This design was run with a modified .lib file in place of the original IHP SG13G2 PDK's. Gate delays, capacitances and power were changed (see the excerpt below), so these are not the results of the original IHP SG13G2. The PDK's .lef, .gds and wire RC files are unchanged.

## src/rtl/fetch_stage.sv

```systemverilog
// rtl/fetch_stage.sv - instruction fetch stage with IF/ID pipeline register
//
// Holds the PC, fetches from the instruction cache over a req/ready handshake
// and presents ir/pc_out/next_pc/valid to decode. Handles downstream stalls,
// branch redirects and discarding a stale miss when a branch lands mid-miss.
//
// Ports:
//   i_clk, i_reset       clock, synchronous active-high reset
//   i_stall_pc           downstream stall: freeze PC and IF/ID
//   i_branch_taken       one-cycle redirect request
//   i_branch_target      redirect address (bits [1:0] forced to 0)
//   o_icache_req         fetch request (low only while reset is asserted)
//   o_icache_addr        word-aligned fetch address
//   i_icache_ready       cache data valid for o_icache_addr (may be same cycle)
//   i_icache_data        instruction word
//   o_ir, o_pc_out       IF/ID instruction and its address
//   o_next_pc            IF/ID pc_out + 4
//   o_valid              IF/ID holds a real instruction
//   o_fetch_stall        miss in progress (req & ~ready)

module fetch_stage #(
    parameter logic [31:0] RESET_PC  = 32'h0000_1000,
    parameter logic [31:0] NOP_INSTR = 32'h0000_0000
) (
    input  logic        i_clk,
    input  logic        i_reset,
    input  logic        i_stall_pc,
    input  logic        i_branch_taken,
    input  logic [31:0] i_branch_target,
    output logic        o_icache_req,
    output logic [31:0] o_icache_addr,
    input  logic        i_icache_ready,
    input  logic [31:0] i_icache_data,
    output logic [31:0] o_ir,
    output logic [31:0] o_pc_out,
    output logic [31:0] o_next_pc,
    output logic        o_valid,
    output logic        o_fetch_stall
);

    typedef enum logic {
        RUN     = 1'b0,
        DISCARD = 1'b1
    } state_t;

    state_t      r_state;
    state_t      w_state_nxt;
    logic [31:0] r_pc;
    logic [31:0] w_pc_nxt;
    logic [31:0] r_stale_addr;
    logic [31:0] w_stale_nxt;
    logic        w_ifid_load;
    logic        w_ifid_bubble;
    logic [31:0] w_target;

    logic [31:0] r_ir;
    logic [31:0] r_pc_out;
    logic [31:0] r_next_pc;
    logic        r_valid;

    assign w_target      = {i_branch_target[31:2], 2'b00};
    // In DISCARD the cache is still working on the old miss; keep presenting
    // that address so the request stays stable until it completes.
    assign o_icache_addr = (r_state == DISCARD) ? r_stale_addr : r_pc;
    assign o_icache_req  = ~i_reset;
    assign o_fetch_stall = o_icache_req & ~i_icache_ready;

    assign o_ir      = r_ir;
    assign o_pc_out  = r_pc_out;
    assign o_next_pc = r_next_pc;
    assign o_valid   = r_valid;

    always_ff @(posedge i_clk) begin
        if (i_reset) begin
            r_state <= RUN;
        end else begin
            r_state <= w_state_nxt;
        end
    end

    always_comb begin
        w_state_nxt   = r_state;
        w_pc_nxt      = r_pc;
        w_stale_nxt   = r_stale_addr;
        w_ifid_load   = 1'b0;
        w_ifid_bubble = 1'b0;
        case (r_state)
            RUN: begin
                if (i_branch_taken) begin
                    w_pc_nxt      = w_target;
                    w_ifid_bubble = 1'b1;
                    if (!i_icache_ready) begin
                        w_stale_nxt = r_pc;
                        w_state_nxt = DISCARD;
                    end
                end else if (i_stall_pc) begin
                    // hold everything; a returned word is re-requested later
                end else if (i_icache_ready) begin
                    w_ifid_load = 1'b1;
                    w_pc_nxt    = r_pc + 32'd4;
                end else begin
                    w_ifid_bubble = 1'b1;
                end
            end
            DISCARD: begin
                if (i_branch_taken) begin
                    w_pc_nxt      = w_target;
                    w_ifid_bubble = 1'b1;
                end else if (!i_stall_pc) begin
                    w_ifid_bubble = 1'b1;
                end
                // Completion of the stale miss ends discarding; a redirect in
                // the same cycle has already updated pc, which is fetched next.
                if (i_icache_ready) begin
                    w_state_nxt = RUN;
                end
            end
            default: begin
                w_state_nxt = RUN;
            end
        endcase
    end

    always_ff @(posedge i_clk) begin
        if (i_reset) begin
            r_pc         <= RESET_PC;
            r_stale_addr <= 32'h0;
            r_ir         <= NOP_INSTR;
            r_pc_out     <= 32'h0;
            r_next_pc    <= 32'h0;
            r_valid      <= 1'b0;
        end else begin
            r_pc         <= w_pc_nxt;
            r_stale_addr <= w_stale_nxt;
            if (w_ifid_bubble) begin
                r_ir    <= NOP_INSTR;
                r_valid <= 1'b0;
            end else if (w_ifid_load) begin
                r_ir      <= i_icache_data;
                r_pc_out  <= r_pc;
                r_next_pc <= r_pc + 32'd4;
                r_valid   <= 1'b1;
            end
        end
    end

endmodule

```

## config.mk

```make
export PLATFORM = ihp-sg13g2
export DESIGN_NAME = fetch_stage
export DESIGN_NICKNAME = d
export VERILOG_FILES = /design/src/rtl/fetch_stage.sv
export SDC_FILE = /design/constraint.sdc
export NUM_CORES = 1
export LEC_CHECK = 0
export BUFFER_PORTS_ARGS = -buffer_cell sg13g2_buf_4
export CORE_ASPECT_RATIO = 0.7
export CORE_MARGIN = 25
export CORE_UTILIZATION = 48
export CTS_CLUSTER_SIZE = 6
export DETAILED_ROUTE_END_ITERATION = 12
export GPL_TIMING_DRIVEN = 1
export LIB_FILES = /design/modified/sg13g2_stdcell_typ_1p20V_25C.lib
export PLACE_DENSITY = 0.76
export SLEW_MARGIN = 15
export SYNTH_ARGS = -nofsm -noshare
export SYNTH_HDL_FRONTEND = slang
export SYNTH_SLANG_ARGS = --single-unit
```

## constraint.sdc

```tcl
create_clock -name i_clk -period 3.6 [get_ports i_clk]
set_input_delay 0.18 -clock i_clk [delete_from_list [all_inputs] [get_ports i_clk]]
set_output_delay 0.18 -clock i_clk [all_outputs]
set_load 0.01 [all_outputs]
```

## ihp-sg13g2_excerpts/config.mk

```make
# Some lines of ihp-sg13g2/config.mk
# A value set with ?= is a default, which the design's own settings replace.
export DONT_USE_CELLS += \
sg13g2_lgcp_1 \
sg13g2_sighold \
sg13g2_slgcp_1 \
sg13g2_dfrbp_2
export IO_PLACER_V ?= Metal2
export IO_PLACER_H ?= Metal3
export CORE_MARGIN ?= 17.5
export PLACE_DENSITY ?= 0.65
export MIN_ROUTING_LAYER    ?= Metal2
export MAX_ROUTING_LAYER    ?= Metal5
```

## ihp-sg13g2_excerpts/tech.lef

```lef
# Some lines of ihp-sg13g2/lef/sg13g2_tech.lef
LAYER Metal2
  TYPE ROUTING ;
  DIRECTION VERTICAL ;
  PITCH 0.48 ;
  WIDTH 0.20 ;
END Metal2
LAYER Metal3
  TYPE ROUTING ;
  DIRECTION HORIZONTAL ;
  PITCH 0.42 ;
  WIDTH 0.20 ;
END Metal3
LAYER Metal4
  TYPE ROUTING ;
  DIRECTION VERTICAL ;
  PITCH 0.48 ;
  WIDTH 0.20 ;
END Metal4
LAYER Metal5
  TYPE ROUTING ;
  DIRECTION HORIZONTAL ;
  PITCH 0.42 ;
  WIDTH 0.20 ;
END Metal5
# Some lines of ihp-sg13g2/lef/sg13g2_stdcell.lef
SITE CoreSite
  CLASS CORE ;
  SIZE 0.48 BY 3.78 ;
END CoreSite
```

## ihp-sg13g2_excerpts/setRC.tcl

```tcl
# Some lines of ihp-sg13g2/setRC.tcl
# Resistance in kohm and capacitance in pF, per um of wire. Final timing uses extracted values instead.
set_layer_rc -layer Metal2 -resistance 2.53519E-03 -capacitance 1.69121E-04
set_layer_rc -layer Metal3 -resistance 1.54329E-03 -capacitance 1.82832E-04
set_layer_rc -layer Metal4 -resistance 6.31424E-04 -capacitance 1.66454E-04
set_layer_rc -layer Metal5 -resistance 6.84051E-04 -capacitance 8.57431E-05
set_wire_rc -signal -resistance 2.07259E-03 -capacitance 1.73072E-04
set_wire_rc -clock -resistance 2.48603E-03 -capacitance 1.44812E-04
```

## ihp-sg13g2_excerpts/modified/cells.lib

```liberty
/* Modified .lib (not the original IHP SG13G2 values) */
/* Excerpt of the modified library that the flow read. Cells: for some kinds of gate, the type with
   the most instances after synthesis of run 1. It also covers part of the worst setup path after
   synthesis of run 1. Some of that path's arcs have their delay table, with only the index points
   near the path's slews and loads. Further tables are examples, with their first few index points
   only. Other cells, attributes and tables are omitted. */
/* /design/modified/sg13g2_stdcell_typ_1p20V_25C.lib (modified) */
library (sg13g2_stdcell_typ_1p20V_25C) {
  delay_model : table_lookup;
  capacitive_load_unit (1,pf);
  leakage_power_unit : "1pW";
  time_unit : "1ns";
  voltage_unit : "1V";
  nom_voltage : 1.2;
  power_lut_template (POWER_7x7ds1) {
    variable_1 : input_transition_time;
    variable_2 : total_output_net_capacitance;
  }
  lu_table_template (TIMING_DELAY_7x7ds1) {
    variable_1 : input_net_transition;
    variable_2 : total_output_net_capacitance;
  }
  power_lut_template (passive_POWER_7x1ds1) {
    variable_1 : input_transition_time;
  }
  cell (sg13g2_a21oi_1) {
    area : 9.072;
    cell_leakage_power : 112.187;
    pin (Y) {
      direction : "output";
      function : "!((A1*A2)+B1)";
      timing () {
        related_pin : "A1";
        timing_sense : negative_unate;
        timing_type : combinational;
        cell_rise (TIMING_DELAY_7x7ds1) {
          index_1 ("0.0186, 0.0966");
          index_2 ("0.001, 0.0234, 0.039");
          values ( \
            "0.0318989, 0.121518, 0.18274", \
            "0.0494005, 0.14359, 0.205101" \
          );
        }
      }
      internal_power () {
        related_pin : "B1";
        rise_power (POWER_7x7ds1) {
          index_1 ("0.0186, 0.0966");
          index_2 ("0.001, 0.0234");
          values ( \
            "0.00288826, 0.00346453", \
            "0.00281171, 0.00314401" \
          );
        }
      }
    }
    pin (A1) {
      direction : "input";
      capacitance : 0.00352629;
      rise_capacitance : 0.00349353;
      fall_capacitance : 0.00355905;
    }
    pin (A2) {
      direction : "input";
      capacitance : 0.0035679;
      rise_capacitance : 0.00362211;
      fall_capacitance : 0.0035137;
    }
    pin (B1) {
      direction : "input";
      capacitance : 0.0033676;
      rise_capacitance : 0.0034501;
      fall_capacitance : 0.00328511;
    }
  }
  cell (sg13g2_and2_1) {
    area : 9.072;
    cell_leakage_power : 152.747;
    pin (X) {
      direction : "output";
      function : "(A*B)";
      timing () {
        related_pin : "A";
        timing_sense : positive_unate;
        timing_type : combinational;
        cell_rise (TIMING_DELAY_7x7ds1) {
          index_1 ("0.0186, 0.0966");
          index_2 ("0.001, 0.0234, 0.039");
          values ( \
            "0.0430934, 0.0878033, 0.11621", \
            "0.0640167, 0.109359, 0.137717" \
          );
        }
      }
    }
    pin (A) {
      direction : "input";
      capacitance : 0.0022883;
      rise_capacitance : 0.00228993;
      fall_capacitance : 0.00228667;
    }
    pin (B) {
      direction : "input";
      capacitance : 0.00228251;
      rise_capacitance : 0.00233055;
      fall_capacitance : 0.00223447;
    }
  }
  cell (sg13g2_buf_1) {
    area : 7.2576;
    cell_leakage_power : 82.7377;
    pin (X) {
      direction : "output";
      function : "A";
    }
    pin (A) {
      direction : "input";
      capacitance : 0.00235393;
      rise_capacitance : 0.00238444;
      fall_capacitance : 0.00232341;
    }
  }
  cell (sg13g2_buf_4) {
    area : 14.5152;
    pin (X) {
      direction : "output";
      function : "A";
      timing () {
        related_pin : "A";
        timing_sense : positive_unate;
        timing_type : combinational;
        cell_fall (TIMING_DELAY_7x7ds1) {
          index_1 ("0.0186, 0.0966, 0.174");
          index_2 ("0.001, 0.0936");
          values ( \
            "0.0524535, 0.106383", \
            "0.0838699, 0.138646", \
            "0.104601, 0.16113" \
          );
        }
      }
    }
    pin (A) {
      direction : "input";
      capacitance : 0.00385024;
      rise_capacitance : 0.00401357;
      fall_capacitance : 0.00368691;
    }
  }
  cell (sg13g2_dfrbpq_1) {
    area : 48.9888;
    cell_leakage_power : 418.623;
    pin (Q) {
      direction : "output";
      function : "IQ";
      timing () {
        related_pin : "CLK";
        timing_sense : non_unate;
        timing_type : rising_edge;
        cell_rise (TIMING_DELAY_7x7ds1) {
          index_1 ("0.0186, 0.0966");
          index_2 ("0.001, 0.0234");
          values ( \
            "0.134428, 0.190538", \
            "0.166739, 0.223344" \
          );
        }
      }
    }
    pin (CLK) {
      direction : "input";
      capacitance : 0.00240962;
      rise_capacitance : 0.00258333;
      fall_capacitance : 0.00220696;
      internal_power () {
        rise_power (passive_POWER_7x1ds1) {
          index_1 ("0.0186, 0.0966, 0.174");
          values ( \
            "0.00773276, 0.00746235, 0.00748083" \
          );
        }
      }
    }
    pin (D) {
      direction : "input";
      capacitance : 0.00123507;
      rise_capacitance : 0.00122629;
      fall_capacitance : 0.00124386;
    }
    pin (RESET_B) {
      direction : "input";
      capacitance : 0.00442539;
      rise_capacitance : 0.00443403;
      fall_capacitance : 0.00441819;
    }
    ff (IQ,IQN) {
      clear : "RESET_B'";
      clocked_on : "CLK";
      next_state : "D";
    }
  }
  cell (sg13g2_inv_1) {
    area : 5.4432;
    cell_leakage_power : 72.4537;
    pin (Y) {
      direction : "output";
      function : "!(A)";
      timing () {
        related_pin : "A";
        timing_sense : negative_unate;
        timing_type : combinational;
        cell_rise (TIMING_DELAY_7x7ds1) {
          index_1 ("0.0186, 0.0966, 0.174");
          index_2 ("0.001, 0.0234");
          values ( \
            "0.0170687, 0.0704644", \
            "0.0330617, 0.105725", \
            "0.0410512, 0.133655" \
          );
        }
      }
    }
    pin (A) {
      direction : "input";
      capacitance : 0.00263805;
      rise_capacitance : 0.00268566;
      fall_capacitance : 0.00259045;
    }
  }
  cell (sg13g2_mux2_1) {
    area : 18.144;
    cell_leakage_power : 226.632;
    pin (X) {
      direction : "output";
      function : "(!S*A0)+(S*A1)";
      timing () {
        related_pin : "A0";
        timing_sense : positive_unate;
        timing_type : combinational;
        cell_rise (TIMING_DELAY_7x7ds1) {
          index_1 ("0.0186, 0.0966");
          index_2 ("0.001, 0.0234");
          values ( \
            "0.0699862, 0.132546", \
            "0.101446, 0.1643" \
          );
        }
      }
    }
    pin (A0) {
      direction : "input";
      capacitance : 0.00230786;
      rise_capacitance : 0.0023431;
      fall_capacitance : 0.00227261;
    }
    pin (A1) {
      direction : "input";
      capacitance : 0.00239423;
      rise_capacitance : 0.00242933;
      fall_capacitance : 0.00235913;
    }
    pin (S) {
      direction : "input";
      capacitance : 0.00419176;
      rise_capacitance : 0.00423017;
      fall_capacitance : 0.00415334;
    }
  }
  cell (sg13g2_nand2_1) {
    area : 7.2576;
    cell_leakage_power : 78.8082;
    pin (Y) {
      direction : "output";
      function : "!(A*B)";
      internal_power () {
        related_pin : "B";
        rise_power (POWER_7x7ds1) {
          index_1 ("0.0186, 0.0966");
          index_2 ("0.001, 0.0234, 0.039");
          values ( \
            "0.0017647, 0.00189817, 0.00187584", \
            "0.00162669, 0.00177502, 0.00177972" \
          );
        }
      }
    }
    pin (A) {
      direction : "input";
      capacitance : 0.00297251;
      rise_capacitance : 0.00301547;
      fall_capacitance : 0.00292955;
    }
    pin (B) {
      direction : "input";
      capacitance : 0.00306746;
      rise_capacitance : 0.00318891;
      fall_capacitance : 0.00294601;
    }
  }
  cell (sg13g2_nand4_1) {
    area : 10.8864;
    pin (Y) {
      direction : "output";
      function : "!(A*B*C*D)";
      timing () {
        related_pin : "B";
        timing_sense : negative_unate;
        timing_type : combinational;
        cell_fall (TIMING_DELAY_7x7ds1) {
          index_1 ("0.174, 0.3294");
          index_2 ("0.001, 0.0234");
          values ( \
            "0.12709, 0.342755", \
            "0.156385, 0.403511" \
          );
        }
      }
      timing () {
        related_pin : "D";
        timing_sense : negative_unate;
        timing_type : combinational;
        cell_fall (TIMING_DELAY_7x7ds1) {
          index_1 ("0.0186, 0.0966");
          index_2 ("0.001, 0.0234, 0.039");
          values ( \
            "0.0912519, 0.286979, 0.421783", \
            "0.119673, 0.318984, 0.454185" \
          );
        }
      }
    }
    pin (A) {
      direction : "input";
      capacitance : 0.00295716;
      rise_capacitance : 0.00298954;
      fall_capacitance : 0.00292477;
    }
    pin (B) {
      direction : "input";
      capacitance : 0.00310065;
      rise_capacitance : 0.00320019;
      fall_capacitance : 0.0030011;
    }
    pin (C) {
      direction : "input";
      capacitance : 0.00311994;
      rise_capacitance : 0.00323257;
      fall_capacitance : 0.00300731;
    }
    pin (D) {
      direction : "input";
      capacitance : 0.00308932;
      rise_capacitance : 0.00321491;
      fall_capacitance : 0.00296374;
    }
  }
  cell (sg13g2_nor2_1) {
    area : 7.2576;
    cell_leakage_power : 63.8511;
    pin (Y) {
      direction : "output";
      function : "!(A+B)";
    }
    pin (A) {
      direction : "input";
      capacitance : 0.00352719;
      rise_capacitance : 0.00349413;
      fall_capacitance : 0.00356025;
    }
    pin (B) {
      direction : "input";
      capacitance : 0.00338611;
      rise_capacitance : 0.00347161;
      fall_capacitance : 0.00330059;
    }
  }
  cell (sg13g2_nor3_1) {
    area : 9.072;
    pin (Y) {
      direction : "output";
      function : "!(A+B+C)";
      timing () {
        related_pin : "A";
        timing_sense : negative_unate;
        timing_type : combinational;
        cell_rise (TIMING_DELAY_7x7ds1) {
          index_1 ("0.174, 0.3294, 0.6408");
          index_2 ("0.001, 0.0234");
          values ( \
            "0.114335, 0.314943", \
            "0.13447, 0.353099", \
            "0.157997, 0.417015" \
          );
        }
      }
    }
    pin (A) {
      direction : "input";
      capacitance : 0.00349274;
      rise_capacitance : 0.00344535;
      fall_capacitance : 0.00354011;
    }
    pin (B) {
      direction : "input";
      capacitance : 0.00350582;
      rise_capacitance : 0.00349467;
      fall_capacitance : 0.00351698;
    }
    pin (C) {
      direction : "input";
      capacitance : 0.00336256;
      rise_capacitance : 0.00345237;
      fall_capacitance : 0.00327275;
    }
  }
  cell (sg13g2_nor3_2) {
    area : 16.3296;
    pin (Y) {
      direction : "output";
      function : "!(A+B+C)";
      timing () {
        related_pin : "A";
        timing_sense : negative_unate;
        timing_type : combinational;
        cell_rise (TIMING_DELAY_7x7ds1) {
          index_1 ("0.0186, 0.0966");
          index_2 ("0.001, 0.0468");
          values ( \
            "0.0677258, 0.266278", \
            "0.0920437, 0.292815" \
          );
        }
      }
    }
    pin (A) {
      direction : "input";
      capacitance : 0.00668124;
      rise_capacitance : 0.00660494;
      fall_capacitance : 0.00675755;
    }
    pin (B) {
      direction : "input";
      capacitance : 0.00667209;
      rise_capacitance : 0.00667017;
      fall_capacitance : 0.00667399;
    }
    pin (C) {
      direction : "input";
      capacitance : 0.00646335;
      rise_capacitance : 0.00666205;
      fall_capacitance : 0.00626463;
    }
  }
  cell (sg13g2_o21ai_1) {
    area : 9.072;
    cell_leakage_power : 183.628;
    pin (Y) {
      direction : "output";
      function : "!((A1+A2)*B1)";
      timing () {
        related_pin : "A1";
        timing_sense : negative_unate;
        timing_type : combinational;
        cell_rise (TIMING_DELAY_7x7ds1) {
          index_1 ("0.0186, 0.0966");
          index_2 ("0.001, 0.0234, 0.039");
          values ( \
            "0.0695152, 0.232572, 0.344223", \
            "0.0991622, 0.266273, 0.378219" \
          );
        }
      }
    }
    pin (A1) {
      direction : "input";
      capacitance : 0.00357384;
      rise_capacitance : 0.00367203;
      fall_capacitance : 0.00347566;
    }
    pin (A2) {
      direction : "input";
      capacitance : 0.00354104;
      rise_capacitance : 0.00373919;
      fall_capacitance : 0.00334288;
    }
    pin (B1) {
      direction : "input";
      capacitance : 0.00340221;
      rise_capacitance : 0.0034976;
      fall_capacitance : 0.00330682;
    }
  }
  cell (sg13g2_or3_1) {
    area : 12.7008;
    cell_leakage_power : 135.335;
    pin (X) {
      direction : "output";
      function : "(A+B+C)";
      timing () {
        related_pin : "A";
        timing_sense : positive_unate;
        timing_type : combinational;
        cell_rise (TIMING_DELAY_7x7ds1) {
          index_1 ("0.0186, 0.0966");
          index_2 ("0.001, 0.0234, 0.039");
          values ( \
            "0.0471262, 0.0965038, 0.128412", \
            "0.0769727, 0.126638, 0.158517" \
          );
        }
      }
    }
    pin (A) {
      direction : "input";
      capacitance : 0.00207538;
      rise_capacitance : 0.00208385;
      fall_capacitance : 0.00206693;
    }
    pin (B) {
      direction : "input";
      capacitance : 0.0020221;
      rise_capacitance : 0.0020515;
      fall_capacitance : 0.0019927;
    }
    pin (C) {
      direction : "input";
      capacitance : 0.00192246;
      rise_capacitance : 0.00199951;
      fall_capacitance : 0.00184542;
    }
  }
  cell (sg13g2_tiehi) {
    area : 7.2576;
    cell_leakage_power : 44.1302;
    pin (L_HI) {
      direction : "output";
      function : "1";
    }
  }
  cell (sg13g2_xnor2_1) {
    area : 14.5152;
    cell_leakage_power : 177.238;
    pin (Y) {
      direction : "output";
      function : "!(A^B)";
      timing () {
        related_pin : "A";
        timing_sense : non_unate;
        timing_type : combinational;
        cell_rise (TIMING_DELAY_7x7ds1) {
          index_1 ("0.0186, 0.0966");
          index_2 ("0.001, 0.0234, 0.039");
          values ( \
            "0.0582038, 0.199464, 0.295691", \
            "0.0876734, 0.233884, 0.330501" \
          );
        }
      }
    }
    pin (A) {
      direction : "input";
      capacitance : 0.00466609;
      rise_capacitance : 0.00469363;
      fall_capacitance : 0.00463854;
    }
    pin (B) {
      direction : "input";
      capacitance : 0.0042233;
      rise_capacitance : 0.00424098;
      fall_capacitance : 0.00420562;
    }
  }
}
```

(results with the modified .lib)
Word level (Yosys, flattened, before mapping)
Cells that the tools add are included.
{"block": "classes", "add_sub_neg": 1, "n_mul": 0, "n_div": 0, "magnitude_cmp": 0, "n_eq_ne": 3, "n_shift": 0, "mux": 18, "bitwise_logic": 5, "n_reduce_logical": 4}
{"operator": "$mux W32", "count": 5}
{"operator": "$pmux W32 S2", "count": 1}
{"operator": "$add A32 B3 Y32 const B", "count": 1}
{"operator": "$mux W1", "count": 10}
{"operator": "$ne A3 B3 Y1 const B", "count": 2}
{"operator": "$reduce_and A3 Y1", "count": 2}
{"operator": "$not A1 Y1", "count": 4}
{"operator": "$pmux W1 S2", "count": 2}
{"operator": "$ne A2 B2 Y1 const B", "count": 1}
{"operator": "$reduce_and A2 Y1", "count": 1}
{"operator": "$reduce_or A2 Y1", "count": 1}
{"operator": "$and A1 B1 Y1", "count": 1}
{"block": "word_totals", "register_bits": 162, "latch_bits": 0, "mem_bits_rw": 0, "rom_bits": 0, "output_inout_bits": 131, "memories": 0}

Longest topological paths before layout
Gate-level depths: netlist of run 1.
{"block": "depth", "ltp_word": 6, "mapped_depth": 8, "mapped_depth_nobuf": 5}

Least setup slack after synthesis of run 1
OpenSTA, ideal clock, no wires.
{"block": "synth_timing", "path_type": "flip-flop to flip-flop", "from": "reg r_pc[8]", "to": "reg r_pc[26]", "setup_time_ns": 0.106, "arrival_ns": 1.101, "required_time_ns": 3.494, "setup_slack_ns": 2.393, "stages_incl_launch_ff": 8, "n_path_buf": 2, "period_less_slack_ns": 1.207, "cell_sequence": "dfrbpq_1 > buf_8 > nand4_1 > buf_4 > nor3_2 > nand4_1 > nor3_1 > nor3_1"}
{"block": "synth_via", "elab_chain_cells": 5}
{"item": "start: declaration", "line": "48", "text": "logic [31:0] r_pc;"}
{"item": "start signal: assignment", "line": "133", "text": "r_pc <= w_pc_nxt;"}
{"item": "$add A32 B3 Y32", "line": "100", "text": "w_pc_nxt = r_pc + 32'd4;"}
{"item": "$mux W32", "line": "98", "text": "end else if (i_icache_ready) begin"}
{"item": "$mux W32", "line": "96", "text": "end else if (i_stall_pc) begin"}
{"item": "$mux W32", "line": "89", "text": "if (i_branch_taken) begin"}
{"item": "$pmux W32 S2", "line": "87", "text": "case (r_state)"}
No other way between the ends. The select of a mux whose other input is x is not followed.
A chain may end at the register's enable or synchronous reset.

Worst setup path in the final report of run 1
{"block": "layout_timing", "from": "reg r_pc[9]", "to": "reg r_pc[27]"}
Same word-level chain as after synthesis.

Use of the excerpt's cells after synthesis of run 1
{"cell": "nand2_1", "count": 212, "area_um2": 1538.6}
{"cell": "dfrbpq_1", "count": 154, "area_um2": 7544.3}
{"cell": "a21oi_1", "count": 133, "area_um2": 1206.6}
{"cell": "buf_1", "count": 94, "area_um2": 682.2}
{"cell": "nor2_1", "count": 48, "area_um2": 348.4}
{"cell": "o21ai_1", "count": 44, "area_um2": 399.2}
{"cell": "nor3_1", "count": 34, "area_um2": 308.4}
{"cell": "mux2_1", "count": 31, "area_um2": 562.5}
{"cell": "xnor2_1", "count": 17, "area_um2": 246.8}
{"cell": "nand4_1", "count": 12, "area_um2": 130.6}
{"cell": "and2_1", "count": 10, "area_um2": 90.7}
{"cell": "inv_1", "count": 8, "area_um2": 43.5}
{"cell": "or3_1", "count": 4, "area_um2": 50.8}
{"cell": "nor3_2", "count": 1, "area_um2": 16.3}
{"cell": "buf_4", "count": 1, "area_um2": 14.5}
{"cell": "tiehi", "count": 1, "area_um2": 7.3}
{"cell": "types not in the excerpt (17)", "count": 113, "area_um2": 1389.3}
{"cell": "all cells", "count": 917, "area_um2": 14580.0}

Worst setup path after synthesis of run 1, arc by arc
OpenSTA, ideal clock, no wires.
{"block": "synth_launch", "path_type": "flip-flop to flip-flop", "launch_clock_arrival_ns": 0.0000}
{"cell": "dfrbpq_1", "pins": "CLK -> Q", "edge_in_out": "rise -> rise", "in_slew_ns": 0.0000, "fanout": 1, "load_pF": 0.0091, "arc_delay_ns": 0.1469, "out_arrival_ns": 0.1469}
{"cell": "buf_8", "pins": "A -> X", "edge_in_out": "rise -> rise", "in_slew_ns": 0.0414, "fanout": 7, "load_pF": 0.0235, "arc_delay_ns": 0.0636, "out_arrival_ns": 0.2105}
{"cell": "nand4_1", "pins": "D -> Y", "edge_in_out": "rise -> fall", "in_slew_ns": 0.0221, "fanout": 1, "load_pF": 0.0037, "arc_delay_ns": 0.1160, "out_arrival_ns": 0.3265}
{"cell": "buf_4", "pins": "A -> X", "edge_in_out": "fall -> fall", "in_slew_ns": 0.0883, "fanout": 10, "load_pF": 0.0401, "arc_delay_ns": 0.1036, "out_arrival_ns": 0.4301}
{"cell": "nor3_2", "pins": "A -> Y", "edge_in_out": "fall -> rise", "in_slew_ns": 0.0391, "fanout": 10, "load_pF": 0.0290, "arc_delay_ns": 0.1958, "out_arrival_ns": 0.6259}
{"cell": "nand4_1", "pins": "B -> Y", "edge_in_out": "rise -> fall", "in_slew_ns": 0.2184, "fanout": 5, "load_pF": 0.0150, "arc_delay_ns": 0.2754, "out_arrival_ns": 0.9013}
{"cell": "nor3_1", "pins": "A -> Y", "edge_in_out": "fall -> rise", "in_slew_ns": 0.2344, "fanout": 1, "load_pF": 0.0035, "arc_delay_ns": 0.1453, "out_arrival_ns": 1.0466}
{"cell": "nor3_1", "pins": "B -> Y", "edge_in_out": "rise -> fall", "in_slew_ns": 0.0963, "fanout": 1, "load_pF": 0.0012, "arc_delay_ns": 0.0545, "out_arrival_ns": 1.1011}
{"block": "synth_capture", "arrival_ns": 1.1011, "required_time_ns": 3.4938, "setup_slack_ns": 2.3928}

(results with the modified .lib)
==> flow_summary.json, run 1 <==
{
  "status": "finished, violations left",
  "violations": "fanout limit",
  "grt_pass1_wl_um": 54600,
  "synth_top_area_share_pct": 51.7,
  "grt_antenna_before_repair": 0,
  "dp_hpwl_um": 28500,
  "report.final.slew_viol_count": 0,
  "wl_metal4_um": 780,
  "multi_input_area_um2": 6040,
  "num_io_pins": 200,
  "tightest_slew_ns": 0.686,
  "gr-total-overflow": 0,
  "grt_max_degree": 17,
  "antenna_cells": 0,
  "power_mw": 3.90,
  "synth_common_cells": "nand2_1 (212), dfrbpq_1 (154), a21oi_1 (133), buf_1 (94), nor2_1 (48)",
  "hold_viol": 0,
  "period_needed_ns": 1.93,
  "finalSetupViolCount": 0,
  "cp.arrival_ns": 2.12,
  "min_path_type": "in -> reg",
  "ys_seq_area_share_pct": 51.7,
  "ys_seq_elements": 154,
  "numCtsBuffers": 49,
  "yosys_warnings": 1,
  "die_area_um2": 50600,
  "tritoncts": "done",
  "track_usage_pct": 9.42,
  "syn_to_final_growth_pct": 38.5,
  "max-clock-path-buffers": 3,
  "layout-drive-gt1-share_pct": 18.2,
  "rsz0062_at_grt": "false",
  "p_per_area_nw_per_um2": 193,
  "clk_pin_slew_worst_paths_ns": 0.02,
  "finish.instance_area_um2": 20200,
  "nets": 1399,
  "fin_cells": 1334,
  "rows": 38,
  "route.detailed.drc": 0,
  "final_util_pct": 67.6,
  "p_leak_nw": 586,
  "period_share_pct": 53.6,
  "fmax_ghz": 0.518,
  "syn_area_um2": 14600,
  "wl_metal2_um": 18800,
  "setup_tns_ns": 0,
  "relSlewSlack_pct": 72.6,
  "avgViaCountPerCell": 5.48,
  "synth.most_common_cell": "nand2_1",
  "cts-root-buf": "buf_8",
  "synth_cells": 917,
  "dr.first_iter.drc_count": 380,
  "cts_setup_buffers": 0,
  "drt-pass1-iter-count": 4,
  "htreeDepth": 5,
  "ys_types": 33,
  "highest_layer": "Metal5",
  "numPortBuffers": 191,
  "ant_nets": 0,
  "startpoint_type": "flop",
  "endpoint_kind": "flop",
  "worst_ep_required_time_ns": 3.79,
  "finalClockSkew_ns": 0.00818,
  "die_h_um": 196,
  "synth_area_leaders": "dfrbpq_1 (52%), nand2_1 (11%), a21oi_1 (8.3%), buf_1 (4.7%), mux2_1 (3.9%)",
  "core_um2": 29900,
  "vias": 7307,
  "postSynthAreaPerCell_um2": 15.9,
  "placed_cell_area_um2": 18300,
  "wl_metal3_um": 17000,
  "gp_congestion": 0.563,
  "die_x_um": 258,
  "maxCapViolCount": 0,
  "drv_fanout": 1,
  "irDropWorstVdd_mv": 5.22,
  "seq_area_um2": 7540,
  "crit_type": "reg -> reg",
  "drt_wl_total_um": 36600,
  "nFillCells": 1458,
  "start_util_pct": 48.8,
  "critPathMaxFanout": 8,
  "clock_latency_ns": 0.31,
  "taps": 0,
  "place_inst": 1255,
  "synth_top_area_cell": "dfrbpq_1",
  "ys.flop_type": "dfrbpq_1",
  "wl_per_cell_um": 27.5,
  "clkSinkCount": 154,
  "grt_pass1_vias": 7556
}
state kept, by name (all words and copies together), names as in the netlist:
| signal | cells |
|---|---|
| r_state | 1 |
| r_pc | 30 |
| o_pc_out | 30 |
| o_next_pc | 30 |
| o_ir | 32 |
| r_stale_addr | 30 |
| o_valid | 1 |
metal layers:
metal	vias to the layer above	global-route usage [%]
Metal1	3862	-
Metal2	3279	22.3
Metal3	163	15.9
Metal4	3	0
Metal5	-	0
worst max-delay path: stages (launching register included):
cell	delay, ns
dfrbpq_1	0.26
nand4_1	0.63
nor3_2	0.29
nand4_1	0.39
nor3_1	0.19
nor3_1	0.06
per-stage QoR:
| step | setup WS, ns | hold WS, ns |
|---|---|---|
| finish | 1.67 | 0.0218 |
| global route | 1.49 | 0.00106 |
| CTS | 1.70 | 0.00000450 |
| detailed placement | 1.70 | 0.245 |
| global placement | 1.79 | 0.233 |
| floorplan | 2.39 | 0.235 |
what timing repair did:
item,in CTS,in global routing
gates resized for setup,0,0
hold buffers,13,11
hold endpoints to repair,13,11
cell usage in the layout, fill, tap and decap left out, types with 3 or more instances in the layout:
master	Yosys	layout
nand2_1	212	212
buf_4	1	191
dfrbpq_1	154	154
tiehi	1	154
a21oi_1	133	133
buf_1	94	96
nor2_1	48	48
o21ai_1	44	44
nor3_1	34	34
buf_8	9	33
mux2_1	31	31
dlygate4sd3_1	0	24
nand3_1	20	20
xnor2_1	17	17
xor2_1	16	16
buf_16	0	16
inv_1	8	14
a22oi_1	14	14
nand4_1	12	12
and2_1	10	10
nand2b_1	8	8
nor2b_1	8	8
and3_1	7	7
nor4_1	7	7
a221oi_1	6	6
tielo	1	6
or2_1	4	4
or3_1	4	4
and4_1	4	4
a21o_1	3	3
logic make-up (layout without fill, tap and decap cells):
family	count (synthesis)	count (layout)	share of synthesized area, %
multiplexers	31	31	3.86
flip-flops	154	154	51.7
buffers and inverters	115	374	6.72
AO/OA/AOI/OAI	200	200	12.9
XOR/XNOR	33	33	3.29
AND/OR/NAND/NOR	382	382	21.4
other	2	160	0.0996
report_power, final:
| group | internal [mW] | total, mW | switching, mW |
|---|---|---|---|
| Clock | 1.25 | 1.84 | 0.585 |
| Sequential | 1.67 | 1.71 | 0.0362 |
| Combinational | 0.164 | 0.350 | 0.186 |
| Total | 3.09 | 3.90 | 0.808 |
final cells by class:
class	instances	area share [%]
Inverter	8	0.216
Timing Repair Buffer	311	19.1
Sequential cell	154	37.4
Multi-Input combinational cell	646	29.9
Clock inverter	6	0.162
Clock buffer	49	7.45
Tie cell	160	5.75
worst paths after layout:
| kind | slack, ns | endpoint | cells past startpoint | startpoint |
|---|---|---|---|---|
| min reg2reg | 0.25 | r_stale_addr[22] | 2 | r_stale_addr[22] |
| max | 1.67 | r_pc[27] | 5 | r_pc[9] |
| min | 0.02 | o_ir[16] | 3 | i_icache_data[16] |
| max reg2reg | 1.67 | r_pc[27] | 5 | r_pc[9] |
(Power assumes the default switching activity.)
==> inputs of run 2 (changes only) <==
--- a/config.mk
+++ b/config.mk
@@ -5,6 +5,7 @@
 export SDC_FILE = /design/constraint.sdc
 export NUM_CORES = 1
 export LEC_CHECK = 0
+export ABC_AREA = 1
 export BUFFER_PORTS_ARGS = -buffer_cell sg13g2_buf_4
 export CORE_ASPECT_RATIO = 0.7
 export CORE_MARGIN = 25
@@ -13,7 +14,7 @@
 export DETAILED_ROUTE_END_ITERATION = 12
 export GPL_TIMING_DRIVEN = 1
 export LIB_FILES = /design/modified/sg13g2_stdcell_typ_1p20V_25C.lib
-export PLACE_DENSITY = 0.76
+export PLACE_DENSITY = 0.77
 export SLEW_MARGIN = 15
 export SYNTH_ARGS = -nofsm -noshare
 export SYNTH_HDL_FRONTEND = slang
==> constraint.sdc (replaced) <==
create_clock -name i_clk -period 2 [get_ports i_clk]
set_input_delay 0.1 -clock i_clk [delete_from_list [all_inputs] [get_ports i_clk]]
set_output_delay 0.1 -clock i_clk [all_outputs]
set_load 0.01 [all_outputs]
(results with the modified .lib)
==> flow_summary.json, run 2 <==
{
  "status": "finished, violations left",
  "violations": "fanout limit",
  "grt_max_degree": 17,
  "rows": 36,
  "p_leak_nw": 506,
  "hold_depth": 4,
  "busiest_layer": "Metal2",
  "ctsResizeCount": 0,
  "startpoint_type": "flop",
  "clk_pin_slew_worst_paths_ns": 0.02,
  "avgViaCountPerCell": 5.11,
  "crit_type": "reg -> reg",
  "metal2_usage_pct": 23.1,
  "clock_latency_ns": 0.30,
  "nFillCells": 1206,
  "synth.most_common_cell": "a21oi_1",
  "dr.first_iter.drc_count": 307,
  "ys_types": 27,
  "htreeDepth": 5,
  "finalClockSkew_ns": 0.00922,
  "drv_fanout": 1,
  "grt_pass1_wl_um": 50100,
  "drt-pass1-iter-count": 4,
  "die_h_um": 191,
  "synth_area_leaders": "dfrbpq_1 (55%), a21oi_1 (16%), o21ai_1 (7.3%), inv_1 (6.1%), buf_1 (3.6%)",
  "dp_hpwl_um": 26100,
  "num_io_pins": 200,
  "maxCapViolCount": 0,
  "tritoncts": "done",
  "reg2reg_depth": 16,
  "start_util_pct": 50.0,
  "fmax_ghz": 0.540,
  "min_path_type": "in -> reg",
  "largest_reg_flops": 32,
  "clkSinkCount": 154,
  "synth_top_area_cell": "dfrbpq_1",
  "hold_viol": 0,
  "postSynthAreaPerCell_um2": 15.5,
  "synth_top_area_share_pct": 55.3,
  "drt_wl_total_um": 33300,
  "gr-total-overflow": 0,
  "cts-root-buf": "buf_8",
  "endpoint_kind": "flop",
  "clkPwrFrac_pct": 45.6,
  "relSlewSlack_pct": 78.0,
  "antenna_cells": 0,
  "nets": 1408,
  "p_per_area_nw_per_um2": 364,
  "final_common_cell": "a21oi_1",
  "swShare_pct": 21.0,
  "cpMaxStageDelayCell": "dfrbpq_1",
  "crit_chain": "and3_1, and4_2, and3_1, and3_2, and3_2, and3_2, and3_2, and3_2, and3_2, and3_1, and3_1, and3_1, xnor2_1, a21oi_1, inv_2, a21oi_2",
  "power_mw": 7.19,
  "ys_seq_elements": 154,
  "die_area_um2": 48000,
  "core_um2": 27300,
  "gp_congestion": 0.524,
  "die_x_um": 251,
  "ys.flop_type": "dfrbpq_1",
  "irDropWorstVdd_mv": 14.6,
  "grtUsagemetal3_pct": 14.1,
  "route.detailed.drc": 0,
  "rsz0062_at_grt": "false",
  "seq_power_share_pct": 43.5,
  "wl_per_cell_um": 24.8,
  "synth_common_cells": "a21oi_1 (239), dfrbpq_1 (154), inv_1 (154), o21ai_1 (109), buf_1 (67)",
  "layout-drive-gt1-share_pct": 19.1,
  "period_needed_ns": 1.85,
  "cp.arrival_ns": 2.05,
  "taps": 0,
  "numPortBuffers": 191,
  "p_switching_mw": 1.51,
  "ys_seq_area_share_pct": 55.3,
  "yosys_warnings": 1,
  "p_int_mw": 5.68,
  "most-common-layout-cells": "a21oi_1 (239), buf_4 (191), inv_1 (160)",
  "combPwrFrac_pct": 11.0,
  "path_common_cell": "and3_2",
  "critPathMaxFanout": 6,
  "syn_to_final_growth_pct": 44.8,
  "syn_area_um2": 13600,
  "grt_pass1_vias": 7068,
  "setup_tns_ns": 0,
  "tightest_slew_ns": 0.553,
  "vias": 6869,
  "worst_ep_required_time_ns": 2.20,
  "ant_nets": 0,
  "max-clock-path-buffers": 3,
  "track_usage_pct": 9.11,
  "grt_antenna_before_repair": 0,
  "period_share_pct": 92.6,
  "slowest_delay_ns": 0.20,
  "finalSetupViolCount": 0,
  "use_metal4_pct": 0.108,
  "numCtsBuffers": 49,
  "synth_cells": 882,
  "report.final.slew_viol_count": 0
}
==> run 2: layout make-up <==
| cell class | count | area, µm² | share of cell area (%) |
|---|---|---|---|
| inverters | 156 | 853 | 4.32 |
| tie cells | 160 | 1160 | 5.88 |
| repair buffers | 322 | 4090 | 20.7 |
| clock inverters | 6 | 32.7 | 0.165 |
| multi-input cells | 496 | 4570 | 23.1 |
| clock buffers | 49 | 1500 | 7.61 |
| flip-flops and latches | 154 | 7540 | 38.2 |
==> run 2: power groups by stage <==
stage	Clock [mW]	Combinational, mW	Sequential (mW)
after floorplan	0	0.382	3.14
after global placement	0	0.718	3.14
after detailed placement	0	0.730	3.14
after CTS	3.30	0.787	3.12
after global routing	3.44	0.874	3.14
final	3.28	0.788	3.12
==> run 2: through the flow <==
step | area (µm²) | utilization (%) | hold WS (ns) | setup WS, ns | cells
finish | 19800 | 72.4 | 0.0160 | 0.148 | 1343
global route | 19800 | 72.4 | 0.00667 | 0.0540 | 1343
CTS | 19800 | 72.4 | 0.00128 | 0.160 | 1343
detailed placement | 17600 | 64.3 | 0.230 | 0.169 | 1248
global placement | 17600 | 64.3 | 0.228 | 0.240 | 1248
floorplan | 14800 | - | 0.176 | 0.145 | 1040
==> run 2: worst paths after layout <==
check,from,slack (ns),to
worst max-delay path,r_pc[3],0.15,r_pc[29]
worst min-delay path,i_branch_target[3],0.02,r_pc[3]
worst max register to register,r_pc[3],0.15,r_pc[29]
worst min register to register,r_stale_addr[13],0.23,r_stale_addr[13]
==> run 2: cells by family after synthesis <==
family          count (synthesis)  synth area share (%)
compound gates                356                  24.0
flops                         154                  55.3
xor+xnor                       22                  2.34
simple gates                  118                  7.17
other cells                     2                 0.106
buf+inv                       230                  11.1
==> run 2: routing by layer <==
layer,vias up,wire length [µm]
Metal1,3752,-
Metal2,2999,18400
Metal3,118,14100
Metal4,0,703
Metal5,-,0
==> run 2: timing repair <==
item                      4_1_cts  5_1_grt
hold buffers                   40        0
setup buffers                   0        0
hold endpoints to repair       40        0
==> run 2: worst max-delay path: cells and delay by family, from the launching register on <==
family                 cells  cell delay, ns
AO/OA/AOI/OAI              2            0.11
XOR/XNOR                   1            0.15
buffers and inverters      1            0.03
flip-flops                 1            0.20
AND/OR/NAND/NOR           12            1.28
==> inputs of run 3 (changes only) <==
--- a/config.mk
+++ b/config.mk
@@ -5,16 +5,15 @@
 export SDC_FILE = /design/constraint.sdc
 export NUM_CORES = 1
 export LEC_CHECK = 0
-export ABC_AREA = 1
 export BUFFER_PORTS_ARGS = -buffer_cell sg13g2_buf_4
-export CORE_ASPECT_RATIO = 0.7
+export CORE_ASPECT_RATIO = 0.9
 export CORE_MARGIN = 25
 export CORE_UTILIZATION = 48
 export CTS_CLUSTER_SIZE = 6
 export DETAILED_ROUTE_END_ITERATION = 12
 export GPL_TIMING_DRIVEN = 1
 export LIB_FILES = /design/modified/sg13g2_stdcell_typ_1p20V_25C.lib
-export PLACE_DENSITY = 0.77
+export PLACE_DENSITY = 0.76
 export SLEW_MARGIN = 15
 export SYNTH_ARGS = -nofsm -noshare
 export SYNTH_HDL_FRONTEND = slang
==> constraint.sdc (replaced) <==
create_clock -name i_clk -period 1.8 [get_ports i_clk]
set_input_delay 0.09 -clock i_clk [delete_from_list [all_inputs] [get_ports i_clk]]
set_output_delay 0.09 -clock i_clk [all_outputs]
set_load 0.01 [all_outputs]
(results with the modified .lib)
==> flow_summary.json, run 3 (synthesized netlist as in run 1, its figures left out) <==
{
  "status": "finished, violations left",
  "violations": "fanout limit",
  "clock_latency_ns": 0.30,
  "period_needed_ns": 1.61,
  "dr.first_iter.drc_count": 375,
  "final_common_cell": "nand2_1",
  "hold_start": "i_branch_target[27]",
  "gp_congestion": 0.584,
  "wl_metal2_um": 18500,
  "drt-pass1-iter-count": 4,
  "grt_pass1_wl_um": 56400,
  "drt_wl_total_um": 37700,
  "track_usage_pct": 9.86,
  "grt_pass1_vias": 7904,
  "crit_chain": "nand4_1, buf_1, buf_1, nor4_1, a22oi_1, dlygate4sd3_1, a21oi_1",
  "die_h_um": 215,
  "dp_hpwl_um": 29200,
  "fmax_ghz": 0.619,
  "setup_slack_ns": 0.185,
  "period_share_pct": 89.7,
  "finalSetupViolCount": 0,
  "ctsResizeCount": 0,
  "taps": 0,
  "finish.instance_area_um2": 20900,
  "num_io_pins": 200,
  "nFillCells": 1393,
  "worstReg2RegStart": "r_pc[8]",
  "hold_depth": 4,
  "wl_per_cell_um": 27.2,
  "path_common_cell": "buf_1",
  "dp_slack_ns": 0.289,
  "p_per_area_nw_per_um2": 376,
  "worstReg2RegEnd": "r_pc[15]",
  "crit_buf_inv": 3,
  "use_metal4_pct": 0.309,
  "maxCapViolCount": 0,
  "worst_ep_required_time_ns": 2.00,
  "tritoncts": "done",
  "busiest_layer": "Metal2",
  "syn_to_final_growth_pct": 43.1,
  "start_util_pct": 49.1,
  "min_path_type": "in -> reg",
  "core_um2": 29700,
  "grt_antenna_before_repair": 0,
  "report.final.slew_viol_count": 0,
  "relSlewSlack_pct": 79.0,
  "layout-drive-gt1-share_pct": 17.8,
  "drv_fanout": 1,
  "wl_metal4_um": 1170,
  "cts-root-buf": "buf_8",
  "critical_path.top_delay_family": "buffers and inverters",
  "irDropWorstVdd_mv": 11.5,
  "avgViaCountPerCell": 5.51,
  "die_x_um": 234,
  "final_util_pct": 70.2,
  "rows": 43,
  "vias": 7614,
  "hold_viol": 0,
  "cpMaxStageDelayCell": "nor4_1",
  "tightest_slew_ns": 0.527,
  "crit_type": "reg -> reg",
  "antenna_cells": 0,
  "endpoint_kind": "flop",
  "numCtsBuffers": 49,
  "hold_buffers": 58,
  "setup_tns_ns": 0,
  "route.detailed.drc": 0,
  "most-common-layout-cells": "nand2_1 (212), buf_4 (191), dfrbpq_1 (154), tiehi (154), a21oi_1 (133)",
  "p_leak_nw": 561,
  "startpoint_type": "flop",
  "critPathMaxFanout": 7,
  "htreeDepth": 5,
  "numPortBuffers": 191,
  "nets": 1448,
  "rsz0062_at_grt": "false",
  "slowest_delay_ns": 0.40,
  "gr-total-overflow": 0,
  "cts_setup_buffers": 0,
  "placed_cell_area_um2": 18400,
  "finalClockSkew_ns": 0.00390,
  "wl_metal3_um": 17900,
  "largest_reg_flops": 32,
  "grtUsagemetal3_pct": 17.1,
  "ant_nets": 0,
  "cp.arrival_ns": 1.82,
  "power_mw": 7.85,
  "clkSinkCount": 154,
  "max-clock-path-buffers": 3,
  "reg2reg_depth": 7,
  "min_to": "r_pc[27]",
  "grt_max_degree": 17,
  "die_area_um2": 50300,
  "r2r_slack_ns": 0.19,
  "clk_pin_slew_worst_paths_ns": 0.02,
  "metal2_usage_pct": 22.7
}
[run 3: worst reg2reg max path, delay by kind of cell (launching register included)]
family                 cells  stage delay, ns
AND/OR/NAND/NOR            2            0.55
flip-flops                 1            0.22
AO/OA/AOI/OAI              2            0.13
buffers and inverters      3            0.62
[run 3: where the power goes]
part	internal (mW)	switching, mW
clock	2.51	1.16
sequential	3.35	0.0779
combinational	0.371	0.383
total	6.23	1.62
[run 3: how the worst max path moves through the flow]
| stage | startpoint | to | cells past startpoint |
|---|---|---|---|
| CTS | r_pc[8] | r_pc[15] | 7 |
| floorplan | r_pc[8] | r_pc[26] | 7 |
| global route | r_pc[13] | o_next_pc[22] | 6 |
| global placement | r_pc[12] | o_next_pc[22] | 6 |
| finish | r_pc[8] | r_pc[15] | 7 |
| detailed placement | r_pc[13] | o_next_pc[22] | 6 |
[run 3: area by class of cell]
type	instances	area, µm²	share of cell area (%)
clock buffers	49	1500	7.21
clock inverters	6	32.7	0.157
multi-input cells	646	6040	29.0
tie cells	160	1160	5.56
inverters	8	43.5	0.209
flip-flops and latches	154	7540	36.2
repair buffers	360	4540	21.8
[run 3: per-layer routing]
layer | vias to the layer above | share of wire (%)
Metal3 | 156 | 48
Metal2 | 3487 | 49
Metal1 | 3965 | -
Metal5 | - | 0.032
Metal4 | 6 | 3.1
[run 3: stage by stage]
stage | instances | hold slack, ns
2_1_floorplan | 1075 | 0.177
3_3_place_gp | 1269 | 0.230
3_5_place_dp | 1269 | 0.235
4_1_cts | 1382 | 0.00253
5_1_grt | 1383 | 0.0130
6_report | 1383 | 0.0214
